This run uses the ASAP7 PDK with modified .lib files. The gates' delay, capacitance and power values were changed, so the results differ from those of the original ASAP7. The other PDK files (.lef, .gds, wire RC) are unchanged.

==> src/rtl/alu_cmd_sequencer.sv <==
// Generic synchronous FIFO with registered storage and an occupancy count.
// Latency: an accepted write is visible at rd_dat on the following cycle.
// Backpressure: wr_rdy low when full (no bypass on a same-cycle read); rd_vld low when empty.
module sync_fifo #(
    parameter int W     = 8,
    parameter int DEPTH = 4
) (
    input  logic                   clk,
    input  logic                   rst_n,
    input  logic                   wr_vld,
    output logic                   wr_rdy,
    input  logic [W-1:0]           wr_dat,
    output logic                   rd_vld,
    input  logic                   rd_rdy,
    output logic [W-1:0]           rd_dat,
    output logic [$clog2(DEPTH):0] count
);
    localparam int AW = $clog2(DEPTH);
    localparam logic [AW:0] DEPTH_C = DEPTH[AW:0];

    logic [W-1:0]  mem [DEPTH];
    logic [AW-1:0] wr_ptr;
    logic [AW-1:0] rd_ptr;
    logic          wr_fire;
    logic          rd_fire;

    assign wr_rdy  = (count < DEPTH_C);
    assign rd_vld  = (count != '0);
    assign rd_dat  = mem[rd_ptr];
    assign wr_fire = wr_vld && wr_rdy;
    assign rd_fire = rd_rdy && rd_vld;

    // Storage write; contents need no reset because count gates every read.
    always_ff @(posedge clk) begin
        if (wr_fire) begin
            mem[wr_ptr] <= wr_dat;
        end
    end

    // Pointers wrap naturally at the power-of-two depth; count tracks occupancy.
    always_ff @(posedge clk or negedge rst_n) begin
        if (!rst_n) begin
            wr_ptr <= '0;
            rd_ptr <= '0;
            count  <= '0;
        end else begin
            if (wr_fire) begin
                wr_ptr <= wr_ptr + 1'b1;
            end
            if (rd_fire) begin
                rd_ptr <= rd_ptr + 1'b1;
            end
            case ({wr_fire, rd_fire})
                2'b10:   count <= count + 1'b1;
                2'b01:   count <= count - 1'b1;
                default: count <= count;
            endcase
        end
    end
endmodule

// Queues tagged ALU commands, issues them one at a time to the ALU and returns the tagged result.
// Latency: accept to rsp_valid is ALU_LAT+2 cycles when idle; an illegal op responds 2 cycles after accept.
// Backpressure: cmd_ready low while the FIFO is full; a response is held stable until rsp_ready and the queue stalls behind it.
module alu_cmd_sequencer #(
    parameter int FIFO_DEPTH = 4,
    parameter int ALU_LAT    = 1,
    parameter int TAG_W      = 2
) (
    input  logic                        clk,
    input  logic                        rst_n,
    input  logic                        cmd_valid,
    output logic                        cmd_ready,
    input  logic [3:0]                  cmd_op,
    input  logic [3:0]                  cmd_a,
    input  logic [3:0]                  cmd_b,
    input  logic [TAG_W-1:0]            cmd_tag,
    output logic [3:0]                  alu_a,
    output logic [3:0]                  alu_b,
    output logic [3:0]                  alu_op,
    input  logic [3:0]                  alu_result,
    output logic                        rsp_valid,
    input  logic                        rsp_ready,
    output logic [3:0]                  rsp_result,
    output logic [TAG_W-1:0]            rsp_tag,
    output logic                        rsp_err,
    output logic                        busy,
    output logic [$clog2(FIFO_DEPTH):0] fifo_count
);
    typedef struct packed {
        logic [3:0]       op;
        logic [3:0]       a;
        logic [3:0]       b;
        logic [TAG_W-1:0] tag;
    } cmd_t;

    typedef enum logic [1:0] {
        ST_IDLE,
        ST_WAIT,
        ST_RESP
    } state_t;

    localparam logic [3:0] LAT_C = ALU_LAT[3:0];

    state_t           state;
    logic [3:0]       wait_cnt;
    logic [TAG_W-1:0] pend_tag;
    cmd_t             push_cmd;
    cmd_t             head;
    logic             head_vld;
    logic             head_legal;
    logic             fifo_pop;

    assign push_cmd = {cmd_op, cmd_a, cmd_b, cmd_tag};

    sync_fifo #(
        .W     ($bits(cmd_t)),
        .DEPTH (FIFO_DEPTH)
    ) u_cmd_fifo (
        .clk    (clk),
        .rst_n  (rst_n),
        .wr_vld (cmd_valid),
        .wr_rdy (cmd_ready),
        .wr_dat (push_cmd),
        .rd_vld (head_vld),
        .rd_rdy (fifo_pop),
        .rd_dat (head),
        .count  (fifo_count)
    );

    // Op codes 1100..1111 are illegal and take the error-response path around the ALU.
    assign head_legal = !(head.op[3] && head.op[2]);

    // Pop when idle, or when the held response is being consumed (back-to-back issue).
    assign fifo_pop = head_vld &&
                      ((state == ST_IDLE) || ((state == ST_RESP) && rsp_ready));

    assign busy = (state != ST_IDLE);

    // Issue / settle / respond sequencing with registered ALU and response outputs.
    always_ff @(posedge clk or negedge rst_n) begin
        if (!rst_n) begin
            state      <= ST_IDLE;
            wait_cnt   <= '0;
            pend_tag   <= '0;
            alu_a      <= '0;
            alu_b      <= '0;
            alu_op     <= '0;
            rsp_valid  <= 1'b0;
            rsp_result <= '0;
            rsp_tag    <= '0;
            rsp_err    <= 1'b0;
        end else if (fifo_pop) begin
            pend_tag <= head.tag;
            if (head_legal) begin
                alu_a     <= head.a;
                alu_b     <= head.b;
                alu_op    <= head.op;
                wait_cnt  <= LAT_C;
                rsp_valid <= 1'b0;
                state     <= ST_WAIT;
            end else begin
                // ALU inputs keep the last legal command; the error response is immediate.
                rsp_result <= '0;
                rsp_err    <= 1'b1;
                rsp_tag    <= head.tag;
                rsp_valid  <= 1'b1;
                state      <= ST_RESP;
            end
        end else begin
            case (state)
                ST_WAIT: begin
                    wait_cnt <= wait_cnt - 4'd1;
                    if (wait_cnt == 4'd1) begin
                        rsp_result <= alu_result;
                        rsp_err    <= 1'b0;
                        rsp_tag    <= pend_tag;
                        rsp_valid  <= 1'b1;
                        state      <= ST_RESP;
                    end
                end
                ST_RESP: begin
                    if (rsp_ready) begin
                        rsp_valid <= 1'b0;
                        state     <= ST_IDLE;
                    end
                end
                default: begin
                    state <= ST_IDLE;
                end
            endcase
        end
    end
endmodule

==> config.mk <==
export PLATFORM = asap7
export DESIGN_NAME = alu_cmd_sequencer
export DESIGN_NICKNAME = d
export VERILOG_FILES = /design/src/rtl/alu_cmd_sequencer.sv
export SDC_FILE = /design/constraint.sdc
export NUM_CORES = 1
export LEC_CHECK = 0
export BUFFER_PORTS_ARGS = -buffer_cell BUFx3_ASAP7_75t_R
export CAP_MARGIN = 20
export CORE_AREA = 1 1 11.6 11.8
export CORNER = TC
export CTS_BUF_LIST = BUFx8_ASAP7_75t_R BUFx16f_ASAP7_75t_R
export DETAILED_ROUTE_END_ITERATION = 10
export DIE_AREA = 0 0 12.6 12.8
export PLACE_DENSITY = 0.77
export SLEW_MARGIN = 25
export SYNTH_ARGS = -nofsm -noshare
export SYNTH_HDL_FRONTEND = slang
export SYNTH_HIERARCHICAL = 1
export SYNTH_MINIMUM_KEEP_SIZE = 0
export SYNTH_SLANG_ARGS = --single-unit
export TC_NLDM_LIB_FILES = /design/modified/asap7sc7p5t_AO_RVT_TT_nldm_211120.lib /design/modified/asap7sc7p5t_INVBUF_RVT_TT_nldm_220122.lib /design/modified/asap7sc7p5t_OA_RVT_TT_nldm_211120.lib /design/modified/asap7sc7p5t_SIMPLE_RVT_TT_nldm_211120.lib /design/modified/asap7sc7p5t_SEQ_RVT_TT_nldm_220123.lib
==> constraint.sdc <==
# times in ps, capacitances in fF
create_clock -name clk -period 640 [get_ports clk]
set_clock_uncertainty 10 [all_clocks]
set_input_delay 128 -clock clk [delete_from_list [all_inputs] [get_ports clk]]
set_output_delay 128 -clock clk [all_outputs]
set_load 10 [all_outputs]
==> asap7_excerpts/config.mk <==
# Some lines of asap7/config.mk
# A value set with ?= is a default, which the design's own settings replace.
export DONT_USE_CELLS          = *x1p*_ASAP7* *xp*_ASAP7*
export DONT_USE_CELLS          += SDF* ICG*
export PLACE_DENSITY ?= 0.60
export MIN_ROUTING_LAYER       ?= M2
export MIN_CLK_ROUTING_LAYER   ?= M4
export MAX_ROUTING_LAYER       ?= M7
==> asap7_excerpts/tech.lef <==
# Some lines of asap7/lef/asap7_tech_1x_201209.lef
LAYER M1
  TYPE ROUTING ;
  DIRECTION VERTICAL ;
  PITCH 0.036 ;
  WIDTH 0.018 ;
END M1
LAYER M2
  TYPE ROUTING ;
  DIRECTION HORIZONTAL ;
  WIDTH 0.018 ;
  PITCH 0.045 0.036 ;
END M2
LAYER M3
  TYPE ROUTING ;
  DIRECTION VERTICAL ;
  PITCH 0.036 ;
  WIDTH 0.018 ;
END M3
LAYER M4
  TYPE ROUTING ;
  DIRECTION HORIZONTAL ;
  PITCH 0.048 ;
  WIDTH 0.024 ;
END M4
LAYER M5
  TYPE ROUTING ;
  DIRECTION VERTICAL ;
  PITCH 0.048 ;
  WIDTH 0.024 ;
END M5
LAYER M6
  TYPE ROUTING ;
  DIRECTION HORIZONTAL ;
  PITCH 0.064 ;
  WIDTH 0.032 ;
END M6
LAYER M7
  TYPE ROUTING ;
  DIRECTION VERTICAL ;
  PITCH 0.064 ;
  WIDTH 0.032 ;
  TYPE ROUTING ;
  DIRECTION VERTICAL ;
END M7
# Some lines of asap7/lef/asap7sc7p5t_28_R_1x_220121a.lef
SITE asap7sc7p5t
  CLASS CORE ;
  SIZE 0.054 BY 0.270 ;
END asap7sc7p5t
==> asap7_excerpts/setRC.tcl <==
# Some lines of asap7/setRC.tcl
# Resistance in kohm and capacitance in fF, per um of wire. Final timing uses extracted values instead.
set_layer_rc -layer M2 -resistance 4.62311E-02 -capacitance 1.84542E-01
set_layer_rc -layer M3 -resistance 3.63251E-02 -capacitance 1.53955E-01
set_layer_rc -layer M4 -resistance 2.03083E-02 -capacitance 1.89434E-01
set_layer_rc -layer M5 -resistance 1.93005E-02 -capacitance 1.71593E-01
set_layer_rc -layer M6 -resistance 1.18619E-02 -capacitance 1.76146E-01
set_layer_rc -layer M7 -resistance 1.25311E-02 -capacitance 1.47030E-01
set_wire_rc -signal -resistance 3.23151E-02 -capacitance 1.73323E-01
set_wire_rc -clock -resistance 5.13971E-02 -capacitance 1.44549E-01
==> asap7_excerpts/modified/cells.lib <==
/* modified .lib: these are not the original PDK's values */
/* An excerpt, not the whole library; the values are the modified ones that the flow read. Cells:
   for some kinds of gate, the type with the most instances after synthesis of run 1. It also covers
   part of the worst setup path after layout of run 1. Delay tables are given for some arcs of that
   path, cut to the rows and columns near its slews and loads. Where several tables fit an arc's
   edges, the slowest sets its delay; tables that set no delay on this path are left out. Further
   tables are examples, with their first few index points only. All files have the units and
   conditions of the first. Other cells, attributes and tables are omitted. */
/* /design/modified/asap7sc7p5t_AO_RVT_TT_nldm_211120.lib (modified) */
library (asap7sc7p5t_AO_RVT_TT_nldm_211120) {
  delay_model : table_lookup;
  capacitive_load_unit (1,ff);
  leakage_power_unit : "1pW";
  time_unit : "1ps";
  voltage_unit : "1V";
  nom_voltage : 0.7;
  lu_table_template (delay_template_7x7_x1) {
    variable_1 : input_net_transition;
    variable_2 : total_output_net_capacitance;
  }
  power_lut_template (power_template_7x7_x1) {
    variable_1 : input_transition_time;
    variable_2 : total_output_net_capacitance;
  }
  cell (AO21x1_ASAP7_75t_R) {
    area : 0.08748;
    leakage_power () {
      value : 71.5865;
    }
    pin (Y) {
      direction : output;
      function : "(A1 * A2) + (B)";
      internal_power () {
        related_pin : "B";
        when : "(!A1 * !A2)";
        rise_power (power_template_7x7_x1) {
          index_1 ("5, 10");
          index_2 ("0.72, 1.44");
          values ( \
            "0.0778254, 0.080947", \
            "0.0746222, 0.0775675" \
          );
        }
      }
    }
    pin (A1) {
      direction : input;
      capacitance : 0.761754;
    }
    pin (A2) {
      direction : input;
      capacitance : 0.780927;
    }
    pin (B) {
      direction : input;
      capacitance : 0.78191;
    }
  }
  cell (AO32x2_ASAP7_75t_R) {
    area : 0.13122;
    pin (Y) {
      direction : output;
      function : "(A1 * A2 * A3) + (B1 * B2)";
      timing () {
        related_pin : "B1";
        timing_sense : positive_unate;
        timing_type : combinational;
        when : "(A1 * A2 * !A3 * B2)";
        cell_rise (delay_template_7x7_x1) {
          index_1 ("40, 80");
          index_2 ("1.44, 2.88, 5.76");
          values ( \
            "62.9518, 70.0752, 81.7474", \
            "78.6062, 86.0334, 97.9545" \
          );
        }
      }
    }
    pin (A1) {
      direction : input;
      capacitance : 0.696507;
    }
    pin (A2) {
      direction : input;
      capacitance : 0.570819;
    }
    pin (A3) {
      direction : input;
      capacitance : 0.635673;
    }
    pin (B1) {
      direction : input;
      capacitance : 0.608916;
    }
    pin (B2) {
      direction : input;
      capacitance : 0.549841;
    }
  }
}
/* /design/modified/asap7sc7p5t_INVBUF_RVT_TT_nldm_220122.lib (modified) */
library (asap7sc7p5t_INVBUF_RVT_TT_nldm_211120) {
  lu_table_template (delay_template_7x7_x1) {
    variable_1 : input_net_transition;
    variable_2 : total_output_net_capacitance;
  }
  cell (BUFx3_ASAP7_75t_R) {
    area : 0.08748;
    leakage_power () {
      value : 108.457;
    }
    pin (Y) {
      direction : output;
      function : "A";
      timing () {
        related_pin : "A";
        timing_sense : positive_unate;
        timing_type : combinational;
        cell_rise (delay_template_7x7_x1) {
          index_1 ("5, 10, 20");
          index_2 ("1.44, 2.88, 5.76");
          values ( \
            "15.6426, 18.0979, 22.4036", \
            "17.4502, 19.8932, 24.1962", \
            "20.8073, 23.226, 27.5002" \
          );
        }
      }
    }
    pin (A) {
      direction : input;
      capacitance : 0.673661;
    }
  }
  cell (INVx1_ASAP7_75t_R) {
    area : 0.04374;
    leakage_power () {
      value : 41.4386;
    }
    pin (Y) {
      direction : output;
      function : "!A";
    }
    pin (A) {
      direction : input;
      capacitance : 0.706718;
    }
  }
  cell (INVx2_ASAP7_75t_R) {
    area : 0.05832;
    pin (Y) {
      direction : output;
      function : "!A";
      timing () {
        related_pin : "A";
        timing_sense : negative_unate;
        timing_type : combinational;
        cell_fall (delay_template_7x7_x1) {
          index_1 ("80, 160");
          index_2 ("1.44, 2.88, 5.76");
          values ( \
            "19.3985, 27.0292, 38.5158", \
            "25.0076, 35.562, 51.2216" \
          );
        }
      }
    }
    pin (A) {
      direction : input;
      capacitance : 1.3598;
    }
  }
}
/* /design/modified/asap7sc7p5t_OA_RVT_TT_nldm_211120.lib (modified) */
library (asap7sc7p5t_OA_RVT_TT_nldm_211120) {
  lu_table_template (delay_template_7x7_x1) {
    variable_1 : input_net_transition;
    variable_2 : total_output_net_capacitance;
  }
  cell (OAI21x1_ASAP7_75t_R) {
    area : 0.11664;
    leakage_power () {
      value : 70.0425;
    }
    pin (Y) {
      direction : output;
      function : "(!A1 * !A2) + (!B)";
    }
    pin (A1) {
      direction : input;
      capacitance : 1.52399;
    }
    pin (A2) {
      direction : input;
      capacitance : 1.30492;
    }
    pin (B) {
      direction : input;
      capacitance : 1.71345;
    }
  }
  cell (OAI22x1_ASAP7_75t_R) {
    area : 0.1458;
    pin (Y) {
      direction : output;
      function : "(!A1 * !A2) + (!B1 * !B2)";
      timing () {
        related_pin : "B1";
        timing_sense : negative_unate;
        timing_type : combinational;
        when : "(A1 * A2 * !B2)";
        cell_rise (delay_template_7x7_x1) {
          index_1 ("20, 40, 80");
          index_2 ("0.72, 1.44, 2.88");
          values ( \
            "28.7682, 33.9794, 44.1577", \
            "35.9296, 42.0935, 53.383", \
            "46.1841, 53.8862, 67.4775" \
          );
        }
      }
    }
    pin (A1) {
      direction : input;
      capacitance : 1.46627;
    }
    pin (A2) {
      direction : input;
      capacitance : 1.65523;
    }
    pin (B1) {
      direction : input;
      capacitance : 1.34088;
    }
    pin (B2) {
      direction : input;
      capacitance : 1.53685;
    }
  }
}
/* /design/modified/asap7sc7p5t_SIMPLE_RVT_TT_nldm_211120.lib (modified) */
library (asap7sc7p5t_SIMPLE_RVT_TT_nldm_211120) {
  lu_table_template (delay_template_7x7_x1) {
    variable_1 : input_net_transition;
    variable_2 : total_output_net_capacitance;
  }
  power_lut_template (power_template_7x7_x1) {
    variable_1 : input_transition_time;
    variable_2 : total_output_net_capacitance;
  }
  cell (AND2x4_ASAP7_75t_R) {
    area : 0.1458;
    pin (Y) {
      direction : output;
      function : "(A * B)";
      timing () {
        related_pin : "A";
        timing_sense : positive_unate;
        timing_type : combinational;
        cell_fall (delay_template_7x7_x1) {
          index_1 ("40, 80, 160");
          index_2 ("2.88, 5.76");
          values ( \
            "47.7973, 52.5142", \
            "62.2606, 67.4799", \
            "83.0543, 88.7346" \
          );
        }
      }
    }
    pin (A) {
      direction : input;
      capacitance : 1.41149;
    }
    pin (B) {
      direction : input;
      capacitance : 1.36126;
    }
  }
  cell (AND3x1_ASAP7_75t_R) {
    area : 0.08748;
    leakage_power () {
      value : 51.3876;
    }
    pin (Y) {
      direction : output;
      function : "(A * B * C)";
    }
    pin (A) {
      direction : input;
      capacitance : 0.813862;
    }
    pin (B) {
      direction : input;
      capacitance : 0.763161;
    }
    pin (C) {
      direction : input;
      capacitance : 0.76216;
    }
  }
  cell (NAND2x1_ASAP7_75t_R) {
    area : 0.08748;
    leakage_power () {
      value : 55.6537;
    }
    pin (Y) {
      direction : output;
      function : "(!A) + (!B)";
    }
    pin (A) {
      direction : input;
      capacitance : 1.00999;
    }
    pin (B) {
      direction : input;
      capacitance : 1.01014;
    }
  }
  cell (NAND3x2_ASAP7_75t_R) {
    area : 0.2916;
    pin (Y) {
      direction : output;
      function : "(!A) + (!B) + (!C)";
      timing () {
        related_pin : "C";
        timing_sense : negative_unate;
        timing_type : combinational;
        cell_rise (delay_template_7x7_x1) {
          index_1 ("10, 20, 40, 80");
          index_2 ("5.76, 11.52, 23.04");
          values ( \
            "37.6536, 55.0073, 89.1895", \
            "42.867, 60.2339, 94.4338", \
            "54.0385, 71.4917, 105.478", \
            "73.8908, 93.7524, 128.313" \
          );
        }
      }
    }
    pin (A) {
      direction : input;
      capacitance : 2.69672;
    }
    pin (B) {
      direction : input;
      capacitance : 2.63606;
    }
    pin (C) {
      direction : input;
      capacitance : 2.43236;
    }
  }
  cell (NOR2x1_ASAP7_75t_R) {
    area : 0.08748;
    leakage_power () {
      value : 51.6996;
    }
    pin (Y) {
      direction : output;
      function : "(!A * !B)";
      timing () {
        related_pin : "A";
        timing_sense : negative_unate;
        timing_type : combinational;
        cell_rise (delay_template_7x7_x1) {
          index_1 ("5, 10, 20");
          index_2 ("0.72, 1.44, 2.88");
          values ( \
            "13.3894, 17.437, 25.4109", \
            "15.5586, 19.6382, 27.6535", \
            "19.0027, 23.5422, 31.6005" \
          );
        }
      }
      internal_power () {
        related_pin : "B";
        rise_power (power_template_7x7_x1) {
          index_1 ("5, 10, 20");
          index_2 ("0.72, 1.44, 2.88");
          values ( \
            "0.116321, 0.118601, 0.120239", \
            "0.112633, 0.116141, 0.117114", \
            "0.110101, 0.111971, 0.114047" \
          );
        }
      }
    }
    pin (A) {
      direction : input;
      capacitance : 1.04141;
    }
    pin (B) {
      direction : input;
      capacitance : 1.05787;
    }
  }
  cell (OR2x2_ASAP7_75t_R) {
    area : 0.08748;
    leakage_power () {
      value : 111.138;
    }
    pin (Y) {
      direction : output;
      function : "(A) + (B)";
    }
    pin (A) {
      direction : input;
      capacitance : 0.532053;
    }
    pin (B) {
      direction : input;
      capacitance : 0.546802;
    }
  }
  cell (OR3x2_ASAP7_75t_R) {
    area : 0.10206;
    pin (Y) {
      direction : output;
      function : "(A) + (B) + (C)";
      timing () {
        related_pin : "C";
        timing_sense : positive_unate;
        timing_type : combinational;
        cell_fall (delay_template_7x7_x1) {
          index_1 ("40, 80");
          index_2 ("5.76, 11.52");
          values ( \
            "56.0136, 67.6742", \
            "62.7976, 74.7153" \
          );
        }
      }
    }
    pin (A) {
      direction : input;
      capacitance : 0.621033;
    }
    pin (B) {
      direction : input;
      capacitance : 0.578668;
    }
    pin (C) {
      direction : input;
      capacitance : 0.609494;
    }
  }
  cell (TIEHIx1_ASAP7_75t_R) {
    area : 0.04374;
    leakage_power () {
      value : 0.569941;
    }
    pin (H) {
      direction : output;
      function : "1";
    }
  }
  cell (XNOR2x2_ASAP7_75t_R) {
    area : 0.16038;
    leakage_power () {
      value : 134.826;
    }
    pin (Y) {
      direction : output;
      function : "(A * B) + (!A * !B)";
      timing () {
        related_pin : "A";
        timing_sense : positive_unate;
        timing_type : combinational;
        when : "B";
        cell_rise (delay_template_7x7_x1) {
          index_1 ("5, 10, 20");
          index_2 ("1.44, 2.88, 5.76");
          values ( \
            "25.2488, 29.5099, 36.8276", \
            "26.5801, 30.8406, 38.1598", \
            "29.1722, 33.4186, 40.7105" \
          );
        }
      }
    }
    pin (A) {
      direction : input;
      capacitance : 1.37144;
    }
    pin (B) {
      direction : input;
      capacitance : 1.32589;
    }
  }
}
/* /design/modified/asap7sc7p5t_SEQ_RVT_TT_nldm_220123.lib (modified) */
library (asap7sc7p5t_SEQ_RVT_TT_nldm_220123) {
  lu_table_template (delay_template_7x7) {
    variable_1 : input_net_transition;
    variable_2 : total_output_net_capacitance;
  }
  power_lut_template (passive_power_template_7x1) {
    variable_1 : input_transition_time;
  }
  cell (DFFASRHQNx1_ASAP7_75t_R) {
    area : 0.37908;
    pin (QN) {
      direction : output;
      function : "IQN";
      timing () {
        related_pin : "CLK";
        timing_sense : non_unate;
        timing_type : rising_edge;
        cell_rise (delay_template_7x7) {
          index_1 ("10, 20");
          index_2 ("2.88, 5.76, 11.52");
          values ( \
            "118.113, 143.084, 186.057", \
            "124.066, 149.029, 192.038" \
          );
        }
      }
    }
    pin (CLK) {
      direction : input;
      capacitance : 0.541592;
    }
    pin (D) {
      direction : input;
      capacitance : 0.657164;
    }
    pin (RESETN) {
      direction : input;
      capacitance : 0.865554;
    }
    pin (SETN) {
      direction : input;
      capacitance : 1.26296;
    }
    ff (IQN,IQNN) {
      clear : "!SETN";
      clocked_on : "CLK";
      next_state : "!D";
      preset : "!RESETN";
    }
  }
  cell (DFFHQNx1_ASAP7_75t_R) {
    area : 0.2916;
    leakage_power () {
      value : 124.058;
    }
    pin (QN) {
      direction : output;
      function : "IQN";
    }
    pin (CLK) {
      direction : input;
      capacitance : 0.555441;
      internal_power () {
        when : "(!D * !QN)";
        fall_power (passive_power_template_7x1) {
          index_1 ("5, 10");
          values ( \
            "0.482023, 0.47914" \
          );
        }
      }
    }
    pin (D) {
      direction : input;
      capacitance : 0.653822;
    }
    ff (IQN,IQNN) {
      clocked_on : "CLK";
      next_state : "!D";
    }
  }
}
# results with the modified .lib
Cells and area after synthesis of run 1, for the excerpt's cell types
{ "synth_cell_usage": {"columns": ["cell", "n", "total_area_um2"], "rows": [
  ["AO21x1", 75, 6.561],
  ["NOR2x1", 61, 5.336],
  ["DFFHQNx1", 56, 16.330],
  ["INVx1", 43, 1.881],
  ["DFFASRHQNx1", 35, 13.268],
  ["NAND2x1", 19, 1.662],
  ["OAI21x1", 18, 2.100],
  ["BUFx3", 15, 1.312],
  ["OR2x2", 15, 1.312],
  ["AND3x1", 13, 1.137],
  ["INVx2", 6, 0.350],
  ["XNOR2x2", 5, 0.802],
  ["OAI22x1", 4, 0.583],
  ["AND2x4", 2, 0.292],
  ["TIEHIx1", 2, 0.087],
  ["NAND3x2", 1, 0.292],
  ["AO32x2", 1, 0.131],
  ["OR3x2", 1, 0.102],
  ["other types (21)", 90, 10.483],
  ["total", 462, 64.021]
]} }

Worst setup path after layout of run 1, arc by arc
Extracted parasitics: loads include the wires, and delays are computed at the effective capacitance, not at the whole load.
{ "layout_launch": {"path_kind": "reg-to-reg", "launch_clock_arrival_ps": 56.3} }
{ "layout_arcs": {"columns": ["cell", "arc", "edge_in_out", "wire_delay_in_ps", "input_slew_ps", "output_load_fF", "arc_delay_ps"], "rows": [
  ["DFFASRHQNx1", "CLK to QN", "rise to rise", 0.0, 19.7, 5.78, 148.7],
  ["INVx2", "A to Y", "rise to fall", 0.6, 114.5, 4.11, 36.2],
  ["OR3x2", "C to Y", "fall to fall", 0.3, 45.3, 7.15, 59.5],
  ["NAND3x2", "C to Y", "fall to rise", 0.6, 37.4, 9.14, 62.6],
  ["INVx3", "A to Y", "rise to fall", 0.4, 83.5, 29.94, 71.5],
  ["AND2x4", "A to Y", "fall to fall", 4.0, 103.5, 4.74, 71.7],
  ["OAI22x1", "B1 to Y", "fall to rise", 0.3, 24.8, 0.91, 31.9],
  ["AO32x2", "B1 to Y", "rise to rise", 0.1, 66.0, 0.76, 69.7]
]} }
{ "layout_capture": {"arrival_ps": 614.4, "required_ps": 654.1, "setup_slack_ps": 39.7} }

# results with the modified .lib
==> flow_summary.json, run 1 <==
{
  "die_area_um2": 161,
  "layout_common_cells": "AO21x1 (75), NOR2x1 (61), BUFx3 (60), DFFHQNx1 (56), INVx1 (43)",
  "crit_fanout": 27,
  "rsz0062_at_grt": "no",
  "report.final.slew_viol_count": 0,
  "wl_per_cell_um": 1.68,
  "core_area_um2": 111,
  "overflow": 0,
  "grt_pass1_wl_mm": 1.73,
  "cp-start-kind": "flop",
  "wl_m3_um": 504,
  "syn_area_per_cell_um2": 0.139,
  "vias": 4015,
  "wl_mm": 1.04,
  "cts_sinks": 91,
  "mostFrequentLayoutCell": "AO21x1",
  "fin_crit_sh_pct": 93.8,
  "preCtsSetupSlack_ps": 13.4,
  "cts_tree": "built",
  "path_clk_slew_ps": 20,
  "diodes": 0,
  "core.rowCount": 39,
  "hpwlAfterDp_um": 731,
  "clk_latency_ps": 56,
  "grt_pass1_vias": 3802,
  "wl_m4_um": 79,
  "fin_area_um2": 71.5,
  "cts_max_level": 3,
  "dr.pass1.iters": 4,
  "worstPathRequired_ps": 654,
  "place_congestion": 0.533,
  "setup-tns-final_ps": 0,
  "final-setup-viol-count": 0,
  "hold_violations": 0,
  "worst_pin_slew_ps": 137,
  "io_buffer_count": 46,
  "drt_drc_violations_left": 0,
  "nNetsFinal": 555,
  "drive_above_1_share_pct": 28.8,
  "highest_layer": "M5",
  "drv_cap": 0,
  "cts_made_buffers": 9,
  "area_growth_pct": 11.6,
  "placed_cell_area_um2": 69.3,
  "vdd_ir_drop_max_v": 0.00576,
  "outcome": "finished, final reports clean",
  "p_total_uw": 982,
  "power_density_mw_per_mm2": 13700,
  "critPathCaptureType": "flop",
  "yosys_warnings": 33,
  "ys_seq_elements": 91,
  "synth_area_um2": 64.0,
  "path_class": "flop to flop",
  "slew_headroom_pct": 57.3,
  "syn_inst": 462,
  "drtAntennaViolNets": 0,
  "cp_data_arrival_time_ps": 614,
  "clock_tree.root_cell": "BUFx8",
  "ys_types": 39,
  "drt_iter0_markers": 63,
  "hp-class": "input pin to asynchronous set/reset pin",
  "vias_per_cell": 6.52,
  "grt_max_degree": 41,
  "die_x_um": 12.6,
  "clock_path_buffers": 2,
  "die_h_um": 12.8,
  "grt.total_usage_pct": 8.08,
  "postCtsSetupBuffers": 0,
  "worst_slack_ps": 39.7,
  "start_util_pct": 57.7,
  "pin_count": 47,
  "p_leak_uw": 0.0294,
  "synth-seq-area-share_pct": 46.2,
  "routedLengthm2_um": 423,
  "max_freq_ghz": 1.67,
  "min_period_ps": 600
}
## stage by stage
stage | instances | utilization (%) | hold slack, ps
floorplan | 495 | - | 80.5
global placement | 600 | 62.5 | 102
detailed placement | 600 | 62.5 | 103
CTS | 616 | 64.4 | 44.5
global route | 616 | 64.5 | 41.8
finish | 616 | 64.5 | 40.1
## final timing paths
check                                         start              endpoint  slack, ps  depth (start not counted)
worst max-delay path            u_cmd_fifo/count[1]           wait_cnt[1]         40                          7
worst min-delay path                          rst_n  u_cmd_fifo/wr_ptr[1]         40                          1
worst max register to register  u_cmd_fifo/count[1]           wait_cnt[1]         40                          7
worst min register to register            rsp_valid             rsp_valid        103                          1
max in group asynchronous                     rst_n             alu_op[1]        530                          1
min in group clk                      alu_result[2]         rsp_result[2]         83                          2
## power breakdown
| group | switching, µW | internal (µW) | total (µW) |
|---|---|---|---|
| logic | 371 | 179 | 550 |
| registers | 69.0 | 265 | 334 |
| clock network | 67.8 | 30.2 | 98.0 |
## metal layers
metal,GRT usage (%),up-vias
M3,15.7,179
M6,0,0
M5,2.80,0
M1,-,1629
M4,2.36,35
M7,0,-
M2,18.9,2172
## kinds of logic (layout without fill, tap and decap cells)
kind of cell,count (synthesis),count (layout),synth area share [%]
XOR/XNOR,5,5,1.25
AND/OR/NAND/NOR,129,129,18.7
flip-flops,91,91,46.2
AO/OA/AOI/OAI,149,149,23.8
buffers and inverters,86,129,9.88
other,2,35,0.137
## state kept, by name, summed over array words and instances (netlist names)
register           cells
u_cmd_fifo/mem        56
rsp_err                1
state                  2
u_cmd_fifo/wr_ptr      2
pend_tag               2
alu_a                  4
u_cmd_fifo/count       3
rsp_result             4
rsp_tag                2
u_cmd_fifo/rd_ptr      2
alu_op                 4
alu_b                  4
rsp_valid              1
wait_cnt               4
## cell type report
class	instances	area, µm²
fill	576	39.4
timing repair buffer	61	5.39
tap	78	2.27
tie	35	1.53
clock buffer	9	1.57
multi-input combinational	283	28.1
sequential	91	29.6
inverter	52	2.48
clock inverter	7	0.554
## critical path: stages, from the launching register on
cell	delay (ps)
DFFASRHQNx1	149
INVx2	36
OR3x2	59
NAND3x2	63
INVx3	71
AND2x4	72
OAI22x1	32
AO32x2	70
## Yosys cell counts (all sizes together)
cell | count | share of area, %
NAND2 | 20 | 2.8
XNOR2 | 5 | 1.3
OR3 | 4 | 0.57
OAI22 | 4 | 0.91
AO22 | 4 | 0.82
TIEHI | 2 | 0.14
BUF | 34 | 6.1
NAND3 | 2 | 0.71
AO32 | 3 | 0.57
AOI21 | 2 | 0.36
INV | 52 | 3.8
NOR2 | 61 | 8.3
AND3 | 13 | 1.8
AO221 | 3 | 0.68
AND2 | 6 | 1.0
OAI21 | 18 | 3.3
OR2 | 16 | 2.3
AO21 | 89 | 12
OA21 | 6 | 0.96
OR4 | 1 | 0.16
DFFHQN | 56 | 26
OA211 | 17 | 3.1
AND4 | 6 | 0.96
AOI22 | 3 | 0.68
DFFASRHQN | 35 | 21
## timing repair
action	CTS	global route
resized for setup	0	1
endpoints found under the setup margin	0	1
hold buffers	0	0
(Power assumes the default switching activity.)
==> inputs of run 2 (changes only) <==
==> config.mk (replaced) <==
export PLATFORM = asap7
export DESIGN_NAME = alu_cmd_sequencer
export DESIGN_NICKNAME = d
export VERILOG_FILES = /design/src/rtl/alu_cmd_sequencer.sv
export SDC_FILE = /design/constraint.sdc
export NUM_CORES = 1
export LEC_CHECK = 0
export BUFFER_PORTS_ARGS = -buffer_cell BUFx3_ASAP7_75t_R
export CAP_MARGIN = 20
export CORE_AREA = 1 1 11.3 11.5
export CORNER = TC
export CTS_BUF_LIST = BUFx8_ASAP7_75t_R BUFx16f_ASAP7_75t_R
export DETAILED_ROUTE_END_ITERATION = 10
export DIE_AREA = 0 0 12.3 12.5
export PLACE_DENSITY = 0.78
export SKIP_CTS_REPAIR_TIMING = 1
export SLEW_MARGIN = 25
export SYNTH_ARGS = -nofsm -noshare
export SYNTH_HDL_FRONTEND = slang
export SYNTH_SLANG_ARGS = --single-unit
export TC_NLDM_LIB_FILES = /design/modified/asap7sc7p5t_AO_RVT_TT_nldm_211120.lib /design/modified/asap7sc7p5t_INVBUF_RVT_TT_nldm_220122.lib /design/modified/asap7sc7p5t_OA_RVT_TT_nldm_211120.lib /design/modified/asap7sc7p5t_SIMPLE_RVT_TT_nldm_211120.lib /design/modified/asap7sc7p5t_SEQ_RVT_TT_nldm_220123.lib
# results with the modified .lib
==> run 2 against run 1 <==
Net effect: die area shrank 4.7%; synthesized cell count shrank 3.5%; sequential power grew 1%; largest power group unchanged.
==> flow_summary.json, run 2 <==
{
  "place_congestion": 0.551,
  "path_buf_inv": 1,
  "synth-simple-area-share_pct": 18.5,
  "synth_top_area_share_pct": 26.7,
  "synthMostInstantiatedCell": "AO21x1",
  "synth_top_cell_by_area": "DFFHQNx1",
  "slew_headroom_pct": 52.6,
  "final-setup-viol-count": 0,
  "mostFrequentLayoutCell": "AO21x1",
  "wl_per_cell_um": 1.73,
  "cp-endpoint": "wait_cnt[2]",
  "nNetsFinal": 540,
  "core_area_um2": 105,
  "vias": 3969,
  "clock_path_buffers": 2,
  "synth_ff_type": "DFFHQNx1",
  "io_buffer_count": 46,
  "worst_pin_slew_ps": 152,
  "path_delay_family": "compound AO/OA/AOI/OAI gates",
  "rsz0062_at_grt": "no",
  "die_x_um": 12.3,
  "max_freq_ghz": 1.73,
  "ys_seq_elements": 91,
  "outcome": "finished, final reports clean",
  "cp_cell_sequence": "INVx2 -> AO211x2 -> AO22x2 -> NAND2x2 -> AO32x1",
  "crit_fanout": 15,
  "power_density_mw_per_mm2": 13600,
  "worstPathRequired_ps": 676,
  "clock_tree.root_cell": "BUFx8",
  "drive_above_1_share_pct": 27.3,
  "grt_pass1_vias": 3679,
  "cp_data_arrival_time_ps": 613,
  "area_growth_pct": 13.8,
  "cts_max_level": 3,
  "synth_compound_area_share_pct": 24.5,
  "rrSetupSlack_ps": 62,
  "overflow": 0,
  "synth_comb_area_leader": "compound AO/OA/AOI/OAI gates",
  "die_area_um2": 154,
  "dr.pass1.iters": 4,
  "layout_common_cells": "AO21x1 (85), NOR2x1 (64), BUFx3 (56), DFFHQNx1 (56), INVx1 (44)",
  "routedLengthm2_um": 412,
  "synth_area_um2": 61.3,
  "drtAntennaViolNets": 0,
  "core.rowCount": 38,
  "setup-tns-final_ps": 0,
  "synth-seq-area-share_pct": 48.3,
  "postSynth.asyncResetShare_pct": 38.5,
  "max_stage_delay_ps": 146,
  "start_util_pct": 58.2,
  "syn_inst": 446,
  "r2r-start": "u_cmd_fifo.rd_ptr[0]",
  "worstSetupStartpoint": "u_cmd_fifo.rd_ptr[0]",
  "p_leak_uw": 0.0280,
  "drv_cap": 0,
  "cp_num_cells": 5,
  "die_h_um": 12.5,
  "cts_sinks": 91,
  "cp-start-kind": "flop",
  "vias_per_cell": 6.63,
  "drt_drc_violations_left": 0,
  "grt.total_usage_pct": 8.76,
  "synth_area_leaders": "DFFHQNx1 (27%), DFFASRHQNx1 (22%), AO21x1 (12%)",
  "min_period_ps": 578,
  "drt_iter0_markers": 124,
  "hold_violations": 0,
  "diodes": 0,
  "wl_m4_um": 99,
  "clk_latency_ps": 57,
  "wl_m3_um": 492,
  "path_class": "flop to flop",
  "largest_reg_flops": 56,
  "ys_types": 33,
  "yosys_warnings": 1,
  "synth_xor_area_share_pct": 1.57,
  "cpMaxStageDelayCell": "DFFASRHQNx1",
  "critPathCaptureType": "flop",
  "regMostFlops": "u_cmd_fifo.mem",
  "cts_made_buffers": 9,
  "hpwlAfterDp_um": 730,
  "syn_area_per_cell_um2": 0.137,
  "grt_max_degree": 38,
  "p_total_uw": 945,
  "hp-class": "input pin to asynchronous set/reset pin",
  "wl_mm": 1.04,
  "fin_crit_sh_pct": 90.3,
  "pin_count": 47,
  "path_clk_slew_ps": 19,
  "grt_pass1_wl_mm": 1.71,
  "rr_endpoint": "wait_cnt[2]",
  "vdd_ir_drop_max_v": 0.00546,
  "report.final.slew_viol_count": 0,
  "worstRegToRegCells": 5,
  "cts_tree": "built",
  "synth_common_cells": "AO21x1 (85), NOR2x1 (64), DFFHQNx1 (56)",
  "synth_fa_ha_area_share_pct": 0
}
run 2: worst reg2reg max path, delay by kind of cell, from the launching register on:
family,cells,stage delay (ps)
AOI/OAI and AO/OA,3,253
DFF,1,146
buffers and inverters,1,93
and+or+nand+nor,1,66
run 2: cell families after synthesis:
kind of cell	count (synthesis)
buffers and inverters	75
other	1
AND/OR/NAND/NOR	127
flip-flops	91
AO/OA/AOI/OAI	146
XOR/XNOR	6
run 2: how the worst min path moves through the flow:
stage / endpoint / cells after the start
3_3_place_gp: rsp_err / 1
4_1_cts: alu_op[3] / 1
3_5_place_dp: rsp_err / 1
5_1_grt: u_cmd_fifo.rd_ptr[0] / 1
6_report: alu_op[2] / 1
2_1_floorplan: alu_a[0] / 0
run 2: cell type report:
type,count,area [µm²]
repair buffers,56,4.90
multi-input cells,279,27.3
fillers,553,35.5
well taps,76,2.22
clock inverters,7,0.554
clock buffers,9,1.57
flip-flops and latches,91,29.6
inverters,46,2.04
tie cells,35,1.53
run 2: metal layers:
layer / part of all wire (%) / vias up / global-route usage [%]
M1: - / 1586 / -
M6: 0 / 0 / 0
M3: 47 / 197 / 16.7
M4: 9.6 / 33 / 2.25
M2: 40 / 2153 / 20.7
M7: 0 / - / 0
M5: 3.1 / 0 / 3.41
run 2: per-stage QoR:
step | setup WS, ps | hold WS, ps | area (µm²) | cells | utilization (%)
3_5_place_dp | 61.7 | 106 | 67.6 | 583 | 64.2
2_1_floorplan | 95.8 | 80.5 | 62.8 | 480 | -
3_3_place_gp | 66.5 | 105 | 67.6 | 583 | 64.2
5_1_grt | 41.7 | 43.2 | 69.7 | 599 | 66.2
4_1_cts | 63.0 | 46.7 | 69.7 | 599 | 66.2
6_report | 62.1 | 39.6 | 69.7 | 599 | 66.2
run 2: power breakdown:
part | total (µW) | switching, µW | internal [µW] | leakage [µW]
sequential | 339 | 71.9 | 267 | 0.0103
clock | 98.1 | 68.1 | 30.1 | 0.00164
combinational | 507 | 341 | 166 | 0.0161
==> inputs of run 3 (changes only) <==
--- a/config.mk
+++ b/config.mk
@@ -7,12 +7,12 @@
 export LEC_CHECK = 0
 export BUFFER_PORTS_ARGS = -buffer_cell BUFx3_ASAP7_75t_R
 export CAP_MARGIN = 20
-export CORE_AREA = 1 1 11.3 11.5
+export CORE_AREA = 1 1 10.9 11.1
 export CORNER = TC
 export CTS_BUF_LIST = BUFx8_ASAP7_75t_R BUFx16f_ASAP7_75t_R
 export DETAILED_ROUTE_END_ITERATION = 10
-export DIE_AREA = 0 0 12.3 12.5
-export PLACE_DENSITY = 0.78
+export DIE_AREA = 0 0 11.9 12.1
+export PLACE_DENSITY = 0.84
 export SKIP_CTS_REPAIR_TIMING = 1
 export SLEW_MARGIN = 25
 export SYNTH_ARGS = -nofsm -noshare
==> constraint.sdc (replaced) <==
# times in ps, capacitances in fF
create_clock -name clk -period 670 [get_ports clk]
set_clock_uncertainty 10 [all_clocks]
set_input_delay 134 -clock clk [delete_from_list [all_inputs] [get_ports clk]]
set_output_delay 134 -clock clk [all_outputs]
set_load 10 [all_outputs]
# results with the modified .lib
==> run 3 against run 2 <==
Net effect: cell count shrank 0.50%; power shrank 5.2%; final area shrank 0.25%; worst setup slack lost 18 ps; via count shrank 0.50%; routed wire length shrank 1.5%; clock power shrank 8.3%; critical endpoint unchanged; largest power group unchanged.
==> flow_summary.json, run 3 (synthesis results as in run 2) <==
{
  "stdcell_count": 596,
  "drt_iter0_markers": 75,
  "die_area_um2": 144,
  "largest_reg_flops": 56,
  "cts_sinks": 91,
  "clock_tree.root_cell": "BUFx8",
  "setup-tns-final_ps": 0,
  "max_freq_ghz": 1.60,
  "grt_max_degree": 38,
  "wl_per_cell_um": 1.71,
  "seq_area_um2": 29.6,
  "preCtsSetupSlack_ps": 41.6,
  "drt_drc_violations_left": 0,
  "dr.pass1.iters": 4,
  "finish.utilization_pct": 70.8,
  "cts_made_buffers": 9,
  "fillers": 543,
  "drive_above_1_share_pct": 26.6,
  "cts_max_level": 3,
  "regMostFlops": "u_cmd_fifo.mem",
  "cp-start-kind": "flop",
  "outcome": "finished, final reports clean",
  "worst_pin_slew_ps": 186,
  "clk_latency_ps": 57,
  "core_area_um2": 98.2,
  "critPathCaptureType": "flop",
  "cts_tree": "built",
  "placedCellCount": 580,
  "drv_cap": 0,
  "wl_mm": 1.02,
  "worst_slack_ps": 44.0,
  "grt_pass1_vias": 3662,
  "worstRegToRegCells": 5,
  "hold_violations": 0,
  "vias": 3949,
  "core.rowCount": 37,
  "highest_layer": "M5",
  "diodes": 0,
  "start_util_pct": 62.4,
  "p_leak_uw": 0.0278,
  "hp-class": "input pin to asynchronous set/reset pin",
  "cp_data_arrival_time_ps": 664,
  "report.final.slew_viol_count": 0,
  "path_class": "flop to flop",
  "die_x_um": 11.9,
  "layout_common_cells": "AO21x1 (85), NOR2x1 (64), DFFHQNx1 (56), BUFx3 (55), INVx1 (47)",
  "hpwlAfterDp_um": 712,
  "routedLengthm2_um": 413,
  "pin_count": 47,
  "nNetsFinal": 539,
  "cpMaxStageDelayCell": "DFFASRHQNx1",
  "final-setup-viol-count": 0,
  "drtAntennaViolNets": 0,
  "fin_crit_sh_pct": 93.4,
  "min_period_ps": 626,
  "path_clk_slew_ps": 19,
  "rsz0062_at_grt": "no",
  "io_buffer_count": 46,
  "die_h_um": 12.1,
  "cp_cell_sequence": "INVx2 -> AO211x2 -> AO22x2 -> NAND2x2 -> AO32x1",
  "overflow": 0,
  "max_stage_delay_ps": 148,
  "place_congestion": 0.523,
  "grt_pass1_wl_mm": 1.71,
  "mostFrequentLayoutCell": "AO21x1",
  "crit_fanout": 16,
  "holdWs_ps": 51.7,
  "slew_headroom_pct": 42.0,
  "vdd_ir_drop_max_v": 0.00496,
  "grt.total_usage_pct": 9.13,
  "vias_per_cell": 6.63,
  "power_density_mw_per_mm2": 12900,
  "wl_m4_um": 95,
  "wl_m3_um": 483,
  "area_growth_pct": 13.5,
  "worstPathRequired_ps": 708,
  "multiInputGateArea_um2": 27.3,
  "clock_path_buffers": 2
}
==> run 3: changes by cell type in the layout (fill, tap and decap cells not counted), sizes merged <==
cell / before / now
INV: 53 / 52
==> run 3: critical path: cells and delay by family, from the launching register on <==
family	cells	cell delay, ps
AOI/OAI and AO/OA	3	279
buffers and inverters	1	92
DFF	1	148
and+or+nand+nor	1	83
==> run 3: layout make-up <==
class / count / share of cell area, %
Sequential cell: 91 / 42.6
Timing Repair Buffer: 55 / 6.92
Tap cell: 74 / 3.10
Inverter: 46 / 2.94
Tie cell: 35 / 2.20
Clock buffer: 10 / 2.52
Multi-Input combinational cell: 279 / 39.3
Clock inverter: 6 / 0.503
==> run 3: path summary, 6_finish.rpt <==
path / from / endpoint / slack [ps]
worst max-delay path: u_cmd_fifo.rd_ptr[0] / wait_cnt[2] / 44
worst min-delay path: rst_n / alu_op[2] / 52
worst max register to register: u_cmd_fifo.rd_ptr[0] / wait_cnt[2] / 44
worst min register to register: alu_op[2] / alu_op[2] / 108
max in group asynchronous: rst_n / alu_a[3] / 556
min in group clk: alu_result[1] / rsp_result[1] / 90
==> run 3: per-layer routing <==
metal	up-vias	GRT usage [%]
M4	31	2.45
M6	0	0
M3	211	17.1
M7	-	0
M2	2123	22.5
M5	0	3.07
M1	1584	-
==> run 3: stage by stage <==
| stage | instance area [µm²] | power [µW] |
|---|---|---|
| global placement | 67.4 | 803 |
| global route | 69.5 | 931 |
| finish | 69.5 | 896 |
| CTS | 69.5 | 899 |
| detailed placement | 67.4 | 810 |
| floorplan | 62.8 | 750 |
==> run 3: report_power, final <==
part	total, µW	switching, µW	internal, µW
clock network	90.0	60.1	29.9
registers	322	66.3	256
logic	484	326	158
